The PDK used here is ASAP7 with modified .lib files: the timing, capacitance and power values were changed, while the .lef, .gds and wire RC files are unchanged. All results below are for the modified .lib, and differ from what the original PDK gives.

**src/rtl/spi_peripheral.sv**
```systemverilog
// rtl/spi_peripheral.sv - SPI mode-0 responder, oversampled by the local system clock
module spi_peripheral #(
  parameter int                W_Data    = 32,
  parameter int                W_Counter = 5,
  parameter logic [W_Data-1:0] FILL_WORD = '0
) (
  input  logic              clk,
  input  logic              rst,
  input  logic [W_Data-1:0] tx_data,
  input  logic              tx_valid,
  output logic              tx_ready,
  output logic [W_Data-1:0] rx_data,
  output logic              rx_valid,
  output logic              tx_underrun,
  output logic              frame_abort,
  input  logic              spi_clk,
  input  logic              ss_n,
  input  logic              MOSI_in,
  output logic              MISO_out,
  output logic              miso_oe
);

  typedef enum logic [1:0] {
    S_IDLE  = 2'd0,
    S_LOAD  = 2'd1,
    S_SHIFT = 2'd2
  } state_t;

  logic [2:0]           r_sclk_sync;
  logic [2:0]           r_ss_sync;
  logic [1:0]           r_mosi_sync;
  logic [1:0]           r_settle;
  logic                 r_ss_armed;

  state_t               r_state;
  logic [W_Data-1:0]    r_hold;
  logic                 r_tx_ready;
  logic [W_Data-2:0]    r_shift_tx;
  logic [W_Data-1:0]    r_shift_rx;
  logic [W_Counter-1:0] r_count;
  logic                 r_word_done;
  logic [W_Data-1:0]    r_rx_data;
  logic                 r_rx_valid;
  logic                 r_underrun;
  logic                 r_abort;
  logic                 r_miso;
  logic                 r_oe;

  logic                 w_sclk_rise;
  logic                 w_sclk_fall;
  logic                 w_ss_fall;
  logic                 w_ss_rise;
  logic                 w_mosi;
  logic                 w_accept;
  logic                 w_reload;
  logic                 w_load;
  logic [W_Data-1:0]    w_load_word;

  // A frame may only start once ss_n has been seen high with real samples,
  // so a select line already low when reset releases is ignored.
  always_ff @(posedge clk or negedge rst) begin
    if (!rst) begin
      r_sclk_sync <= 3'b000;
      r_ss_sync   <= 3'b111;
      r_mosi_sync <= 2'b00;
      r_settle    <= 2'b00;
      r_ss_armed  <= 1'b0;
    end else begin
      r_sclk_sync <= {r_sclk_sync[1:0], spi_clk};
      r_ss_sync   <= {r_ss_sync[1:0], ss_n};
      r_mosi_sync <= {r_mosi_sync[0], MOSI_in};
      r_settle    <= {r_settle[0], 1'b1};
      if (r_settle[1] && r_ss_sync[1]) begin
        r_ss_armed <= 1'b1;
      end
    end
  end

  assign w_sclk_rise = r_sclk_sync[1] & ~r_sclk_sync[2];
  assign w_sclk_fall = ~r_sclk_sync[1] & r_sclk_sync[2];
  assign w_ss_fall   = r_ss_armed & r_ss_sync[2] & ~r_ss_sync[1];
  assign w_ss_rise   = r_ss_sync[1] & ~r_ss_sync[2];
  assign w_mosi      = r_mosi_sync[1];

  assign w_accept    = tx_valid & r_tx_ready;
  assign w_reload    = (r_state == S_SHIFT) & ~w_ss_rise & w_sclk_fall & (r_count == '0);
  assign w_load      = (r_state == S_LOAD) | w_reload;
  assign w_load_word = r_tx_ready ? FILL_WORD : r_hold;

  always_ff @(posedge clk or negedge rst) begin
    if (!rst) begin
      r_state     <= S_IDLE;
      r_hold      <= '0;
      r_tx_ready  <= 1'b1;
      r_shift_tx  <= '0;
      r_shift_rx  <= '0;
      r_count     <= '0;
      r_word_done <= 1'b0;
      r_rx_data   <= '0;
      r_rx_valid  <= 1'b0;
      r_underrun  <= 1'b0;
      r_abort     <= 1'b0;
      r_miso      <= 1'b0;
      r_oe        <= 1'b0;
    end else begin
      r_rx_valid  <= r_word_done;
      r_word_done <= 1'b0;
      r_underrun  <= 1'b0;
      r_abort     <= 1'b0;
      if (r_word_done) begin
        r_rx_data <= r_shift_rx;
      end

      // Accept only into an empty hold, consume only a full one: never both.
      if (w_accept) begin
        r_hold     <= tx_data;
        r_tx_ready <= 1'b0;
      end else if (w_load && !r_tx_ready) begin
        r_tx_ready <= 1'b1;
      end

      if (w_load) begin
        r_shift_tx <= w_load_word[W_Data-2:0];
        r_miso     <= w_load_word[W_Data-1];
        r_underrun <= r_tx_ready;
      end

      case (r_state)
        S_IDLE: begin
          r_miso  <= 1'b0;
          r_oe    <= 1'b0;
          r_count <= '0;
          if (w_ss_fall) begin
            r_state <= S_LOAD;
          end
        end
        S_LOAD: begin
          r_count <= '0;
          r_oe    <= 1'b1;
          r_state <= S_SHIFT;
        end
        S_SHIFT: begin
          if (w_ss_rise) begin
            r_state <= S_IDLE;
            r_oe    <= 1'b0;
            r_miso  <= 1'b0;
            r_count <= '0;
            if (r_count != '0) begin
              r_abort <= 1'b1;
            end
          end else begin
            if (w_sclk_rise) begin
              r_shift_rx <= {r_shift_rx[W_Data-2:0], w_mosi};
              if (r_count == W_Counter'(W_Data - 1)) begin
                r_count     <= '0;
                r_word_done <= 1'b1;
              end else begin
                r_count <= r_count + W_Counter'(1);
              end
            end
            if (w_sclk_fall && (r_count != '0)) begin
              r_shift_tx <= {r_shift_tx[W_Data-3:0], 1'b0};
              r_miso     <= r_shift_tx[W_Data-2];
            end
          end
        end
        default: begin
          r_state <= S_IDLE;
        end
      endcase
    end
  end

  assign tx_ready    = r_tx_ready;
  assign rx_data     = r_rx_data;
  assign rx_valid    = r_rx_valid;
  assign tx_underrun = r_underrun;
  assign frame_abort = r_abort;
  assign MISO_out    = r_miso;
  assign miso_oe     = r_oe;

endmodule
```
**config.mk**
```make
export PLATFORM = asap7
export DESIGN_NAME = spi_peripheral
export DESIGN_NICKNAME = d
export VERILOG_FILES = /design/src/rtl/spi_peripheral.sv
export SDC_FILE = /design/constraint.sdc
export NUM_CORES = 1
export LEC_CHECK = 0
export BC_NLDM_LIB_FILES = /design/modified/asap7sc7p5t_AO_RVT_FF_nldm_211120.lib /design/modified/asap7sc7p5t_INVBUF_RVT_FF_nldm_220122.lib /design/modified/asap7sc7p5t_OA_RVT_FF_nldm_211120.lib /design/modified/asap7sc7p5t_SIMPLE_RVT_FF_nldm_211120.lib /design/modified/asap7sc7p5t_SEQ_RVT_FF_nldm_220123.lib
export BUFFER_PORTS_ARGS = -buffer_cell BUFx2_ASAP7_75t_R
export CAP_MARGIN = 25
export CORE_MARGIN = 2
export CORE_UTILIZATION = 59
export CORNER = BC
export DETAILED_ROUTE_END_ITERATION = 8
export GPL_TIMING_DRIVEN = 0
export PLACE_DENSITY = 0.81
export SLEW_MARGIN = 20
export SYNTH_ARGS = -nofsm -noshare
export SYNTH_HDL_FRONTEND = slang
export SYNTH_SLANG_ARGS = --single-unit
```
**constraint.sdc**
```tcl
# times in ps, capacitances in fF
create_clock -name clk -period 170 [get_ports clk]
set_input_delay 25.5 -clock clk [delete_from_list [all_inputs] [get_ports clk]]
set_output_delay 25.5 -clock clk [all_outputs]
set_load 5 [all_outputs]
```
**asap7_excerpts/config.mk**
```make
# Excerpt of asap7/config.mk
# A value set with ?= is a default, which the design's own settings replace.
export DONT_USE_CELLS          = *x1p*_ASAP7* *xp*_ASAP7*
export DONT_USE_CELLS          += SDF* ICG*
export IO_PLACER_H             ?= M4
export IO_PLACER_V             ?= M5
export MIN_ROUTING_LAYER       ?= M2
export MIN_CLK_ROUTING_LAYER   ?= M4
export MAX_ROUTING_LAYER       ?= M7
```
**asap7_excerpts/tech.lef**
```lef
# Excerpt of asap7/lef/asap7_tech_1x_201209.lef
LAYER M2
  TYPE ROUTING ;
  DIRECTION HORIZONTAL ;
  WIDTH 0.018 ;
  PITCH 0.045 0.036 ;
END M2
LAYER M3
  TYPE ROUTING ;
  DIRECTION VERTICAL ;
  PITCH 0.036 ;
  WIDTH 0.018 ;
END M3
LAYER M4
  TYPE ROUTING ;
  DIRECTION HORIZONTAL ;
  PITCH 0.048 ;
  WIDTH 0.024 ;
END M4
LAYER M5
  TYPE ROUTING ;
  DIRECTION VERTICAL ;
  PITCH 0.048 ;
  WIDTH 0.024 ;
END M5
LAYER M6
  TYPE ROUTING ;
  DIRECTION HORIZONTAL ;
  PITCH 0.064 ;
  WIDTH 0.032 ;
END M6
LAYER M7
  TYPE ROUTING ;
  DIRECTION VERTICAL ;
  PITCH 0.064 ;
  WIDTH 0.032 ;
  TYPE ROUTING ;
  DIRECTION VERTICAL ;
END M7
# Excerpt of asap7/lef/asap7sc7p5t_28_R_1x_220121a.lef
SITE asap7sc7p5t
  CLASS CORE ;
  SIZE 0.054 BY 0.270 ;
END asap7sc7p5t
```
**asap7_excerpts/setRC.tcl**
```tcl
# Excerpt of asap7/setRC.tcl
# Resistance in kohm and capacitance in fF, per um of wire. Final timing uses extracted values instead.
set_layer_rc -layer M2 -resistance 4.62311E-02 -capacitance 1.84542E-01
set_layer_rc -layer M3 -resistance 3.63251E-02 -capacitance 1.53955E-01
set_layer_rc -layer M4 -resistance 2.03083E-02 -capacitance 1.89434E-01
set_layer_rc -layer M5 -resistance 1.93005E-02 -capacitance 1.71593E-01
set_layer_rc -layer M6 -resistance 1.18619E-02 -capacitance 1.76146E-01
set_layer_rc -layer M7 -resistance 1.25311E-02 -capacitance 1.47030E-01
set_wire_rc -signal -resistance 3.23151E-02 -capacitance 1.73323E-01
set_wire_rc -clock -resistance 5.13971E-02 -capacitance 1.44549E-01
```
**asap7_excerpts/modified/cells.lib**
```liberty
/* modified .lib: these are not the original PDK's values */
/* An excerpt, not the whole library; the values are the modified ones that the flow read. Cells:
   for some kinds of gate, the type with the most total area after synthesis of run 1. It also
   covers part of the worst setup path after layout of run 1. Some of that path's arcs have their
   delay table, with only the index points near the path's slews and loads. The other tables are
   samples, cut to their first index points. Units and nominal conditions, the same in each file,
   are given once. Other cells, attributes and tables are omitted. */
/* /design/modified/asap7sc7p5t_AO_RVT_FF_nldm_211120.lib (modified) */
library (asap7sc7p5t_AO_RVT_FF_nldm_211120) {
  delay_model : table_lookup;
  capacitive_load_unit (1,ff);
  leakage_power_unit : "1pW";
  time_unit : "1ps";
  voltage_unit : "1V";
  nom_voltage : 0.77;
  lu_table_template (delay_template_7x7_x1) {
    variable_1 : input_net_transition;
    variable_2 : total_output_net_capacitance;
  }
  cell (AO221x1_ASAP7_75t_R) {
    area : 0.1458;
    leakage_power () {
      value : 61.3309;
    }
    pin (Y) {
      direction : output;
      function : "(A1 * A2) + (B1 * B2) + (C)";
      timing () {
        related_pin : "A1";
        timing_sense : positive_unate;
        timing_type : combinational;
        cell_rise (delay_template_7x7_x1) {
          index_1 ("5, 10");
          index_2 ("0.72, 1.44, 2.88");
          values ( \
            "20.8902, 23.571, 28.178", \
            "22.2948, 24.9792, 29.5998" \
          );
        }
      }
    }
    pin (A1) {
      direction : input;
      capacitance : 0.430006;
      rise_capacitance : 0.423842;
      fall_capacitance : 0.430006;
    }
    pin (A2) {
      direction : input;
      capacitance : 0.401974;
      rise_capacitance : 0.399642;
      fall_capacitance : 0.401974;
    }
    pin (B1) {
      direction : input;
      capacitance : 0.467757;
      rise_capacitance : 0.467745;
      fall_capacitance : 0.467757;
    }
    pin (B2) {
      direction : input;
      capacitance : 0.440821;
      rise_capacitance : 0.440821;
      fall_capacitance : 0.436659;
    }
    pin (C) {
      direction : input;
      capacitance : 0.438218;
      rise_capacitance : 0.431884;
      fall_capacitance : 0.438218;
    }
  }
}
/* /design/modified/asap7sc7p5t_INVBUF_RVT_FF_nldm_220122.lib (modified) */
library (asap7sc7p5t_INVBUF_RVT_FF_nldm_211120) {
  lu_table_template (delay_template_7x7_x1) {
    variable_1 : input_net_transition;
    variable_2 : total_output_net_capacitance;
  }
  power_lut_template (power_template_7x7_x1) {
    variable_1 : input_transition_time;
    variable_2 : total_output_net_capacitance;
  }
  cell (BUFx2_ASAP7_75t_R) {
    area : 0.0729;
    leakage_power () {
      value : 47.8382;
    }
    pin (Y) {
      direction : output;
      function : "A";
      timing () {
        related_pin : "A";
        timing_sense : positive_unate;
        timing_type : combinational;
        cell_rise (delay_template_7x7_x1) {
          index_1 ("5, 10, 20, 40");
          index_2 ("2.88, 5.76, 11.52, 23.04");
          values ( \
            "11.0564, 14.0502, 19.715, 30.8511", \
            "12.1778, 15.1734, 20.8372, 31.9702", \
            "14.1621, 17.1502, 22.8132, 33.9541", \
            "16.9243, 19.9222, 25.6392, 36.785" \
          );
        }
      }
    }
    pin (A) {
      direction : input;
      capacitance : 0.628976;
      rise_capacitance : 0.628976;
      fall_capacitance : 0.62861;
    }
  }
  cell (INVx1_ASAP7_75t_R) {
    area : 0.04374;
    leakage_power () {
      value : 15.0035;
    }
    pin (Y) {
      direction : output;
      function : "!A";
      timing () {
        related_pin : "A";
        timing_sense : negative_unate;
        timing_type : combinational;
        cell_rise (delay_template_7x7_x1) {
          index_1 ("20, 40");
          index_2 ("5.76, 11.52, 23.04");
          values ( \
            "15.3906, 25.1626, 44.6896", \
            "19.8956, 29.8225, 49.4275" \
          );
        }
      }
      internal_power () {
        related_pin : "A";
        rise_power (power_template_7x7_x1) {
          index_1 ("5, 10");
          index_2 ("0.72, 1.44, 2.88");
          values ( \
            "0.226365, 0.233135, 0.23869", \
            "0.217951, 0.222025, 0.226149" \
          );
        }
      }
    }
    pin (A) {
      direction : input;
      capacitance : 0.635856;
      rise_capacitance : 0.635821;
      fall_capacitance : 0.635856;
    }
  }
}
/* /design/modified/asap7sc7p5t_OA_RVT_FF_nldm_211120.lib (modified) */
library (asap7sc7p5t_OA_RVT_FF_nldm_211120) {
  lu_table_template (delay_template_7x7_x1) {
    variable_1 : input_net_transition;
    variable_2 : total_output_net_capacitance;
  }
  cell (OA21x2_ASAP7_75t_R) {
    area : 0.10206;
    leakage_power () {
      value : 92.3465;
    }
    pin (Y) {
      direction : output;
      function : "(A1 * B) + (A2 * B)";
      timing () {
        related_pin : "A1";
        timing_sense : positive_unate;
        timing_type : combinational;
        cell_rise (delay_template_7x7_x1) {
          index_1 ("5, 10");
          index_2 ("1.44, 2.88, 5.76");
          values ( \
            "9.78366, 11.3666, 14.0782", \
            "10.6979, 12.2812, 14.9906" \
          );
        }
      }
    }
    pin (A1) {
      direction : input;
      capacitance : 0.618357;
      rise_capacitance : 0.61012;
      fall_capacitance : 0.618357;
    }
    pin (A2) {
      direction : input;
      capacitance : 0.64849;
      rise_capacitance : 0.64849;
      fall_capacitance : 0.648421;
    }
    pin (B) {
      direction : input;
      capacitance : 0.636321;
      rise_capacitance : 0.636321;
      fall_capacitance : 0.629252;
    }
  }
}
/* /design/modified/asap7sc7p5t_SIMPLE_RVT_FF_nldm_211120.lib (modified) */
library (asap7sc7p5t_SIMPLE_RVT_FF_nldm_250407) {
  lu_table_template (delay_template_7x7) {
    variable_1 : input_net_transition;
    variable_2 : total_output_net_capacitance;
  }
  power_lut_template (power_template_7x7) {
    variable_1 : input_transition_time;
    variable_2 : total_output_net_capacitance;
  }
  cell (AND3x1_ASAP7_75t_R) {
    area : 0.08748;
    cell_leakage_power : 53.5203;
    leakage_power () {
      value : 53.5203;
    }
    pin (Y) {
      direction : output;
      function : "(A * B * C)";
      timing () {
        related_pin : "A";
        timing_sense : positive_unate;
        timing_type : combinational;
        cell_rise (delay_template_7x7) {
          index_1 ("5, 10, 20");
          index_2 ("0.72, 1.44, 2.88");
          values ( \
            "9.29995, 10.8114, 13.3924", \
            "10.0414, 11.5444, 14.1214", \
            "11.511, 13.022, 15.607" \
          );
        }
      }
      internal_power () {
        related_pin : "C";
        rise_power (power_template_7x7) {
          index_1 ("5, 10, 20");
          index_2 ("0.72, 1.44, 2.88");
          values ( \
            "0.427307, 0.438912, 0.452915", \
            "0.414707, 0.426187, 0.440233", \
            "0.403017, 0.410527, 0.423039" \
          );
        }
      }
    }
    pin (A) {
      direction : input;
      capacitance : 0.489991;
      rise_capacitance : 0.489316;
      fall_capacitance : 0.489991;
    }
    pin (B) {
      direction : input;
      capacitance : 0.459335;
      rise_capacitance : 0.459335;
      fall_capacitance : 0.450957;
    }
    pin (C) {
      direction : input;
      capacitance : 0.484063;
      rise_capacitance : 0.484063;
      fall_capacitance : 0.475108;
    }
  }
  cell (NAND2x1_ASAP7_75t_R) {
    area : 0.08748;
    cell_leakage_power : 42.3532;
    leakage_power () {
      value : 42.3532;
    }
    pin (Y) {
      direction : output;
      function : "(!A) + (!B)";
      timing () {
        related_pin : "A";
        timing_sense : negative_unate;
        timing_type : combinational;
        cell_rise (delay_template_7x7) {
          index_1 ("5, 10, 20");
          index_2 ("0.72, 1.44");
          values ( \
            "5.81621, 7.3179", \
            "7.04549, 8.55615", \
            "9.22072, 11.0182" \
          );
        }
      }
    }
    pin (A) {
      direction : input;
      capacitance : 0.938713;
      rise_capacitance : 0.938713;
      fall_capacitance : 0.90942;
    }
    pin (B) {
      direction : input;
      capacitance : 0.940078;
      rise_capacitance : 0.938678;
      fall_capacitance : 0.940078;
    }
  }
  cell (NOR2x1_ASAP7_75t_R) {
    area : 0.08748;
    cell_leakage_power : 41.2856;
    leakage_power () {
      value : 41.2856;
    }
    pin (Y) {
      direction : output;
      function : "(!A * !B)";
      timing () {
        related_pin : "A";
        timing_sense : negative_unate;
        timing_type : combinational;
        cell_rise (delay_template_7x7) {
          index_1 ("5, 10");
          index_2 ("0.72, 1.44");
          values ( \
            "5.83477, 7.45926", \
            "6.88282, 8.55916" \
          );
        }
      }
    }
    pin (A) {
      direction : input;
      capacitance : 1.02407;
      rise_capacitance : 0.989585;
      fall_capacitance : 1.02407;
    }
    pin (B) {
      direction : input;
      capacitance : 1.03794;
      rise_capacitance : 1.03794;
      fall_capacitance : 1.0361;
    }
  }
  cell (OR3x1_ASAP7_75t_R) {
    area : 0.08748;
    cell_leakage_power : 58.2454;
    leakage_power () {
      value : 58.2454;
    }
    pin (Y) {
      direction : output;
      function : "(A) + (B) + (C)";
      timing () {
        related_pin : "A";
        timing_sense : positive_unate;
        timing_type : combinational;
        cell_rise (delay_template_7x7) {
          index_1 ("5, 10, 20");
          index_2 ("0.72, 1.44, 2.88");
          values ( \
            "6.39074, 7.7223, 10.2181", \
            "7.29101, 8.62426, 11.1249", \
            "8.5207, 9.87315, 12.408" \
          );
        }
      }
    }
    pin (A) {
      direction : input;
      capacitance : 0.496808;
      rise_capacitance : 0.496808;
      fall_capacitance : 0.495875;
    }
    pin (B) {
      direction : input;
      capacitance : 0.466022;
      rise_capacitance : 0.45711;
      fall_capacitance : 0.466022;
    }
    pin (C) {
      direction : input;
      capacitance : 0.491164;
      rise_capacitance : 0.481204;
      fall_capacitance : 0.491164;
    }
  }
  cell (TIEHIx1_ASAP7_75t_R) {
    area : 0.04374;
    cell_leakage_power : 0.726471;
    leakage_power () {
      value : 0.726471;
    }
    pin (H) {
      direction : output;
      function : "1";
    }
  }
}
/* /design/modified/asap7sc7p5t_SEQ_RVT_FF_nldm_220123.lib (modified) */
library (asap7sc7p5t_SEQ_RVT_FF_nldm_220123) {
  lu_table_template (delay_template_7x7) {
    variable_1 : input_net_transition;
    variable_2 : total_output_net_capacitance;
  }
  power_lut_template (passive_power_template_7x1) {
    variable_1 : input_transition_time;
  }
  cell (DFFASRHQNx1_ASAP7_75t_R) {
    area : 0.37908;
    leakage_power () {
      value : 152.537;
    }
    pin (QN) {
      direction : output;
      function : "IQN";
      timing () {
        related_pin : "CLK";
        timing_sense : non_unate;
        timing_type : rising_edge;
        cell_fall (delay_template_7x7) {
          index_1 ("5, 10, 20");
          index_2 ("2.88, 5.76, 11.52");
          values ( \
            "30.8594, 37.2173, 47.471", \
            "31.8744, 38.2304, 48.4837", \
            "33.7254, 40.0818, 50.3333" \
          );
        }
      }
    }
    pin (CLK) {
      direction : input;
      capacitance : 0.382396;
      rise_capacitance : 0.382396;
      fall_capacitance : 0.382248;
      internal_power () {
        when : "(!D * !RESETN * !SETN * !QN)";
        rise_power (passive_power_template_7x1) {
          index_1 ("5, 10");
          values ( \
            "0.52851, 0.520863" \
          );
        }
      }
    }
    pin (D) {
      direction : input;
      capacitance : 0.473806;
      rise_capacitance : 0.473806;
      fall_capacitance : 0.471588;
    }
    pin (RESETN) {
      direction : input;
      capacitance : 0.610211;
      rise_capacitance : 0.610211;
      fall_capacitance : 0.60823;
    }
    pin (SETN) {
      direction : input;
      capacitance : 0.88499;
      rise_capacitance : 0.883204;
      fall_capacitance : 0.88499;
    }
    ff (IQN,IQNN) {
      clear : "!SETN";
      clocked_on : "CLK";
      next_state : "!D";
      preset : "!RESETN";
    }
  }
}
```
The following results are with the modified .lib, not the original.
# After elaboration in Yosys (flattened, before gate mapping)
# Cells that the tools add are included.
# Widths: inputs -> output; s select.
totals:
  inputBits: 38
  register_bits: 152
  output_inout_bits: 38
  word_cells: 83
classes:
  muxes: 28
  bitwise_logic: 15
  eq_ne: 6
  add_sub_neg: 1
  n_reduce_logical: 15
ops:
  columns: ["cell", "count"]
  rows:
  - ["$mux 31", 4]
  - ["$mux 32", 1]
  - ["$mux 5", 3]
  - ["$mux 1", 14]
  - ["$pmux 5 s2", 1]
  - ["$and 1x1->1", 9]
  - ["$pmux 2 s3", 1]
  - ["$reduce_and 2->1", 3]
  - ["$add 5x1->5 const B", 1]
  - ["$eq 5x5->1 const B", 1]
  - ["$logic_not 5->1", 1]
  - ["$not 1->1", 5]
  - ["$reduce_bool 5->1", 1]
  - ["$mux 2", 2]
  - ["$ne 2x2->1 const B", 2]
  - ["$reduce_bool 2->1", 2]
  - ["$logic_and 1x1->1", 3]
  - ["$ne 3x3->1 const B", 1]
  - ["$pmux 1 s3", 1]
  - ["$reduce_and 3->1", 1]
  - ["$reduce_bool 3->1", 1]
  - ["$eq 2x1->1 const B", 1]
  - ["$eq 2x2->1 const B", 1]
  - ["$logic_not 2->1", 1]
  - ["other kinds (4)", 4]

# Depth between registers and ports, before layout
# Gate-level depths: netlist of run 1.
logic_depth:
  depth_word: 11
  mapped_depth: 7
  ltp_nobuf: 5

# Worst setup path before layout of run 1
# OpenSTA, ideal clock, no wires.
synth_path:
  path_kind: "register -> register"
  start: "reg r_state[1]"
  end: "reg r_miso, in the netlist MISO_out"
  setup_ps: 3.5
  required_time_ps: 166.5
  path_slack_ps: 31.9
  stages_incl_launch_ff: 6
  t_arrival_ps: 134.7
  synth_period_minus_slack_ps: 138.1
  n_path_buf: 0
  path_cell_list: "DFFASRHQNx1 > INVx1 > OA211x2 > AO32x2 > AO32x1 > AO22x2"
synth_between:
  elab_chain_len: 9
synth_lines:
  columns: ["item", "line", "source"]
  rows:
  - ["start: declaration", "35", "state_t r_state;"]
  - ["start signal: assignment", "92", "r_state <= S_IDLE;"]
  - ["start signal: assignment", "134", "r_state <= S_LOAD;"]
  - ["start signal: assignment", "140", "r_state <= S_SHIFT;"]
  - ["$eq 2x2->1", "86, 128", null]
  - ["$and 1x1->1 (3 in a row)", "86", "assign w_reload = (r_state == S_SHIFT) & ~w_ss_rise & w_sclk_fall & (r_count == '0);"]
  - ["$or 1x1->1", "87", "assign w_load = (r_state == S_LOAD) | w_reload;"]
  - ["$mux 1", "122", "if (w_load) begin"]
  - ["$mux 1", "161", "if (w_sclk_fall && (r_count != '0)) begin"]
  - ["$mux 1", "143", "if (w_ss_rise) begin"]
  - ["$pmux 1 s2 (*)", "128", "case (r_state)"]
  - ["end signal: assignment", "124", "r_miso <= w_load_word[W_Data-1];"]
  - ["end signal: assignment", "163", "r_miso <= r_shift_tx[W_Data-2];"]
  - ["end: declaration", "46", "logic r_miso;"]
# Mark *: on every way between the ends. The rest lies on a longest branch, timed or not.
# A chain may end at the register's enable or synchronous reset.

# Worst setup path after layout of run 1
layout_path:
  start: "reg r_tx_ready, in the netlist tx_ready"
  end: "out tx_ready"
layout_rtl:
  columns: ["item", "line", "source"]
  rows:
  - ["start: declaration", "37", "logic r_tx_ready;"]
  - ["start signal: assignment", "94", "r_tx_ready <= 1'b1;"]
  - ["start signal: assignment", "117", "r_tx_ready <= 1'b0;"]
  - ["start signal: assignment", "119", "r_tx_ready <= 1'b1;"]
  - ["end: declaration", "11", "output logic tx_ready,"]
# No word-level cell between the ends.

# Use of the excerpt's cells after synthesis of run 1
synth_cell_usage:
  columns: ["cell", "count", "total_area_um2"]
  rows:
  - ["DFFASRHQNx1", 152, 57.620]
  - ["AND3x1", 63, 5.511]
  - ["INVx1", 115, 5.030]
  - ["AO221x1", 30, 4.374]
  - ["OA21x2", 38, 3.878]
  - ["NAND2x1", 41, 3.587]
  - ["NOR2x1", 31, 2.712]
  - ["BUFx2", 33, 2.406]
  - ["OR3x1", 4, 0.350]
  - ["TIEHIx1", 1, 0.044]
  - ["other types (19)", 134, 13.632]
  - ["all cells", 642, 99.144]

# Cell delays on the worst setup path of the routed design of run 1
# Loads are pin plus wire capacitance. Wire resistance can move a delay away from a plain table lookup.
layout_launch:
  path_kind: "register -> output"
  launch_clk_at_ps: 44.4
layout_arcs:
  columns: ["cell", "pins", "edge_in_out", "input_wire_delay_ps", "input_transition_ps", "fanout", "load_cap_fF", "cell_delay_ps"]
  rows:
  - ["DFFASRHQNx1", "CLK->QN", "rise->fall", 0.0, 7.6, 5, 4.26, 34.0]
  - ["INVx1", "A->Y", "fall->rise", 0.8, 23.8, 10, 7.87, 19.4]
  - ["BUFx2", "A->Y", "rise->rise", 0.6, 34.1, 10, 6.63, 19.3]
  - ["BUFx2", "A->Y", "rise->rise", 0.7, 18.1, 1, 5.21, 15.9]
layout_path_end:
  t_arrival_ps: 135.7
  required_time_ps: 144.5
  path_slack_ps: 8.8

The following results are with the modified .lib, not the original.
==> results of run 1 <==
## worst max-delay path, stage by stage, from the launching register on
cell and delay [ps]:
DFFASRHQNx1 34, INVx1 19, BUFx2 19, BUFx2 16
## synth_stat cells, types with 2 or more instances
| library cell | instances | area [sq um] |
|---|---|---|
| AND2x2 | 37 | 3.237 |
| AND3x1 | 63 | 5.511 |
| AND5x1 | 2 | 0.2333 |
| AO21x1 | 35 | 3.062 |
| AO221x1 | 30 | 4.374 |
| AOI21x1 | 35 | 4.082 |
| BUFx2 | 33 | 2.406 |
| BUFx3 | 6 | 0.5249 |
| DFFASRHQNx1 | 152 | 57.62 |
| INVx1 | 115 | 5.030 |
| NAND2x1 | 41 | 3.587 |
| NOR2x1 | 31 | 2.712 |
| OA21x2 | 38 | 3.878 |
| OAI21x1 | 4 | 0.4666 |
| OR2x2 | 2 | 0.1750 |
| OR3x1 | 4 | 0.3499 |
| OR4x1 | 2 | 0.2041 |
## routing by layer
metal  vias up  GRT usage [%]  routed length (um)  part of all wire (%)
M1        2517              -                   -                     -
M4          58          2.469                 182                    10
M3         387          15.65                 887                    51
M7           -              0                   0                     0
M6           0              0                   0                     0
M2        3652          17.34                 617                    35
M5           0          2.378                  60                   3.4
## repair_timing
action / 4_1_cts / 5_1_grt
hold buffers: 44 / 1
setup buffers: 0 / 0
endpoints found under the hold margin: 64 / 1
## stage by stage
| step | hold slack, ps | cell area (sq um) | std cells | setup WS [ps] |
|---|---|---|---|---|
| after floorplan | 8.477 | 105.8 | 794 | 31.87 |
| after global placement | 19.32 | 114.0 | 963 | 1.500 |
| after detailed placement | 19.54 | 115.0 | 966 | 22.77 |
| after CTS | 0.4380 | 123.4 | 1042 | 7.495 |
| after global routing | 3.588 | 123.4 | 1043 | 2.565 |
| final | 4.144 | 123.4 | 1043 | 8.816 |
## registers in the layout, indices dropped and copies added (netlist names), 3 cells and up
signal,count
r_count,5
r_hold,32
r_sclk_sync,3
r_shift_rx,32
r_shift_tx,31
r_ss_sync,3
rx_data,32
## layout by cell type (no fill, tap or decap), drive strengths merged
cell / n
TIEHI: 153
BUF: 193
AO22: 1
OA31: 1
AND2: 37
AO211: 1
OR3: 4
OR2: 2
OA21: 38
OR4: 2
OA211: 1
AOI22: 1
NAND2: 41
AND4: 1
AND3: 63
AO32: 2
OAI22: 1
AOI211: 1
AOI21: 35
AND5: 2
DFFASRHQN: 152
AO221: 30
NOR2: 31
OAI21: 4
INV: 117
AO21: 35
## power groups by stage
stage                     combinational (mW)  sequential (mW)  clock (mW)
after floorplan                         1.22             3.06           0
after global placement                  1.34             3.10           0
after detailed placement                1.38             3.11           0
after CTS                               1.42             3.08        1.49
after global routing                    1.49             3.10        1.54
final                                   1.42             3.08        1.49
## kinds of logic after synthesis
group / after synthesis / synth area share (%)
simple gates: 183 / 16.25
buf+inv: 155 / 8.147
flops: 152 / 58.12
compound gates: 151 / 17.44
other cells: 1 / 0.04412
## final cells by class
cell class / count / area, sq um / area share, %
Sequential cell: 152 / 57.62 / 46.68
Multi-Input combinational cell: 334 / 33.40 / 27.06
Timing Repair Buffer: 123 / 9.710 / 7.866
Tie cell: 153 / 6.692 / 5.421
Clock buffer: 30 / 5.059 / 4.098
Inverter: 115 / 5.030 / 4.075
Buffer: 40 / 3.047 / 2.468
Tap cell: 94 / 2.741 / 2.220
Clock inverter: 2 / 0.1458 / 0.1181
## final timing paths
path | from | endpoint | cells after the start
worst max register to register | r_state[1] | r_shift_tx[8] | 6
max in group asynchronous | rst | tx_ready | 5
worst min-delay path | tx_valid | r_hold[0] | 3
worst min register to register | r_mosi_sync[0] | r_mosi_sync[1] | 1
worst max-delay path | tx_ready | tx_ready | 3
min in group asynchronous | rst | rx_data[4] | 3
==> results.cfg, run 1 <==
[min_path]
hp-class = input port to flip-flop

[worst_setup_path]
worstPathRequired_ps = 145
crit_path_max_fanout = 10
start_kind = flip-flop
end_kind = output port
crit_type = flip-flop to output port
ff2ff_setup_slack_ps = 19
cp_data_arrival_time_ps = 136

[yosys]
netlist_area_sq_um = 99.14
avgSynthCellArea_sq_um = 0.1544
syn_inst = 642
async_flop_share_pct = 100.0
yosysWarnings = 1
yosysUniqueCellTypes = 29
synth_flop_cell = DFFASRHQNx1
ys_seq_area_share_pct = 58.12
ys_ff_latch = 152

[clock_tree]
ctsHtreeMaxLevel = 4
numCtsBuffers = 17
clockRootBuffer = BUFx4
tritoncts = done
cts_resized = 0
clkTransAtPathRegs_ps = 8
clkLatencyLatePin_ps = 45
clockBufferDepth = 2
cts_sinks = 152

[detailed_routing]
drcViolationCount = 0
dr.first_iter.drc_count = 183
wl_mm = 1.747
viasPerCell = 6.341
ant_nets = 0
post_drt_wl_per_cell_um = 1.675
num_vias = 6614
first_pass_iters = 4

[finish]
filler_cell_count = 810
drive_above_1_share_pct = 29.19
layout.nets = 974
area_delta_synth_final_pct = 24.51
final_util_pct = 75.38
num_antenna_cells = 0

[timing]
final_hold_viol_count = 0
period_share_pct = 94.81
relSlewSlack_pct = 77.79
worstMarginPinSlew_ps = 71.09
setup_tns_ps = 0
clock_skew_ps = 3.556
setup_viol = 0
drv_slew = 0
period_needed_ps = 161.2
rsz0062_at_grt = false
fmax_ghz = 6.204

[place]
io_buffer_count = 75
dp_hpwl_mm = 1.295
gp_congestion = 0.5339

[flow_run]
max_cap_violations = 0

[power]
total_power_mw = 5.991
p_switching_mw = 1.271
swShare_pct = 21.21
p_per_area_nw_per_um2 = 48530
power_frac_seq_pct = 51.4
p_int_mw = 4.720
vdd.ir_drop.worst_mv = 12.64
comb_power_share_pct = 23.7
clock_power_share_pct = 24.8
p_leak_nw = 41.36

[die]
rows = 47
die_h_um = 16.96
core_sq_um = 163.8
io_pins = 76
start_util_pct = 60.54
die_area_sq_um = 287.7
die_w_um = 16.96

[grt]
first_global_vias = 6165
overflow = 0
grt_max_degree = 47
track_usage_pct = 7.714
grt_pass1_wl_mm = 2.958

[run_status]
run_status = complete, no violations
(Power assumes the default switching activity.)
==> run 2, diff against run 1 <==
CORE_MARGIN = not set   (was 2)
clock period = 162 ps   (was 170 ps; I/O delays follow)
The following results are with the modified .lib, not the original.
==> run 2 against run 1 <==
Net effect: critical path depth unchanged; clock skew up 0.39 ps; final cell count down 0.48%; die area down 22%; critical path type unchanged; utilization down 0.32 points; hold slack worse by 1.6 ps; via count up 0.35%.
==> results.cfg, run 2 (synthesis gave the netlist of run 1 again) <==
[detailed_routing]
viasPerCell = 6.394
dr.first_iter.drc_count = 182
post_drt_wl_per_cell_um = 1.627
drcViolationCount = 0
m4_length_um = 154
num_vias = 6637
m2Wirelength_um = 597
wl_mm = 1.689
first_pass_iters = 4
ant_nets = 0
m3WireLength_um = 886

[power]
p_per_area_nw_per_um2 = 51080
p_leak_nw = 41.12
vdd.ir_drop.worst_mv = 13.04

[timing]
hold_slack_ps = 2.584
rsz0062_at_grt = false
clock_skew_ps = 3.950
fmax_ghz = 6.443
setup_tns_ps = 0
period_needed_ps = 155.2
drv_slew = 0
period_share_pct = 95.81
relSlewSlack_pct = 66.31
setup_viol = 0
setup_ws_ps = 6.794
worstMarginPinSlew_ps = 107.8
final_hold_viol_count = 0

[die]
io_pins = 76
rows = 47
die_area_sq_um = 223.9
start_util_pct = 60.54
die_h_um = 14.96
die_w_um = 14.96
core_sq_um = 163.8

[worst_setup_path]
cpPeakStageDelay_ps = 37
worstPathCellList = INVx2 > BUFx2 > BUFx2
critical-path-slowest-cell = DFFASRHQNx1
worstReg2RegStart = r_state[1]
critical_path.top_delay_family = buffers and inverters
crit_start = tx_ready
cp_num_buf_inv = 3
end_kind = output port
start_kind = flip-flop
worstPathRequired_ps = 138
ff2ff_setup_slack_ps = 10
crit_path_frequent_cell = BUFx2
crit_path_max_fanout = 10
crit_type = flip-flop to output port
cp_data_arrival_time_ps = 131

[grt]
grt_max_degree = 60
track_usage_pct = 9.529
grt_pass1_wl_mm = 2.834
overflow = 0
first_global_vias = 6204

[finish]
regArea_sq_um = 57.62
layout.nets = 971
area_delta_synth_final_pct = 23.99
multiInputGateArea_sq_um = 33.40
mostFrequentLayoutCell = BUFx2
final_cell_mix = BUFx2 (154), TIEHIx1 (153), DFFASRHQNx1 (152)
filler_cell_count = 775
final_area_sq_um = 122.9
drive_above_1_share_pct = 28.92
num_antenna_cells = 0

[place]
io_buffer_count = 75
gp_congestion = 0.5569
placed_area_sq_um = 114.6
dp_hpwl_mm = 1.198
dp_worst_setup_slack_ps = 13.84

[clock_tree]
clkTransAtPathRegs_ps = 7
clockBufferDepth = 2
cts_sinks = 152
numCtsBuffers = 17
clkLatencyLatePin_ps = 46
clockRootBuffer = BUFx4
tritoncts = done
post-cts-setup-buffer-count = 0
ctsHtreeMaxLevel = 4

[min_path]
hp-class = input port to asynchronous set/reset pin

[run_status]
run_status = complete, no violations

[flow_run]
max_cap_violations = 0
run 2: cell types whose count changed in the layout (fill, tap and decap cells not counted), sizes merged:
cell  change
BUF       -5
run 2: power breakdown:
| group | switching (mW) | leakage, nW | total (mW) | internal, mW |
|---|---|---|---|---|
| Clock | 0.456 | 2.58 | 1.55 | 1.09 |
| Sequential | 0.325 | 13.5 | 3.24 | 2.91 |
| Combinational | 0.556 | 25.1 | 1.49 | 0.935 |
run 2: final timing paths:
check | to | depth (start not counted)
worst max-delay path | tx_ready | 3
worst min-delay path | rx_data[5] | 2
worst max register to register | r_shift_tx[23] | 6
worst min register to register | r_mosi_sync[1] | 1
max in group asynchronous | r_hold[4] | 4
min in group clk | r_hold[0] | 3
run 2: routing by layer:
layer	track usage, %	share of wire [%]
M7	0	0
M6	0	0
M5	2.909	3.0
M4	3.233	9.1
M3	19.87	52
M2	20.81	35
run 2: cell type report:
type                            instances  share of cell area (%)
Multi-Input combinational cell        334                   27.17
Clock buffer                           28                   4.056
Timing Repair Buffer                  120                   7.520
Buffer                                 40                   2.479
Sequential cell                       152                   46.87
Inverter                              115                   4.104
Tap cell                               94                   2.230
Clock inverter                          2                  0.1186
Tie cell                              153                   5.444
run 2: through the flow:
step	total power [mW]	instances	utilization [%]
finish	6.279	1038	75.06
floorplan	4.490	794	-
global placement	4.667	963	69.61
detailed placement	4.710	965	70.00
CTS	6.284	1038	75.06
global route	6.420	1038	75.06
run 2: worst register-to-register path, stage by stage, from the launching register on:
cell and delay (ps):
DFFASRHQNx1 37, INVx1 9, OA211x2 18, AO32x2 35, BUFx3 16, AND3x1 9, AO221x1 23
run 2: repair_timing:
item | CTS | global route
resized for setup | 1 | 0
endpoints found under the setup margin | 1 | 0
hold buffers | 43 | 0
endpoints found under the hold margin | 37 | 0
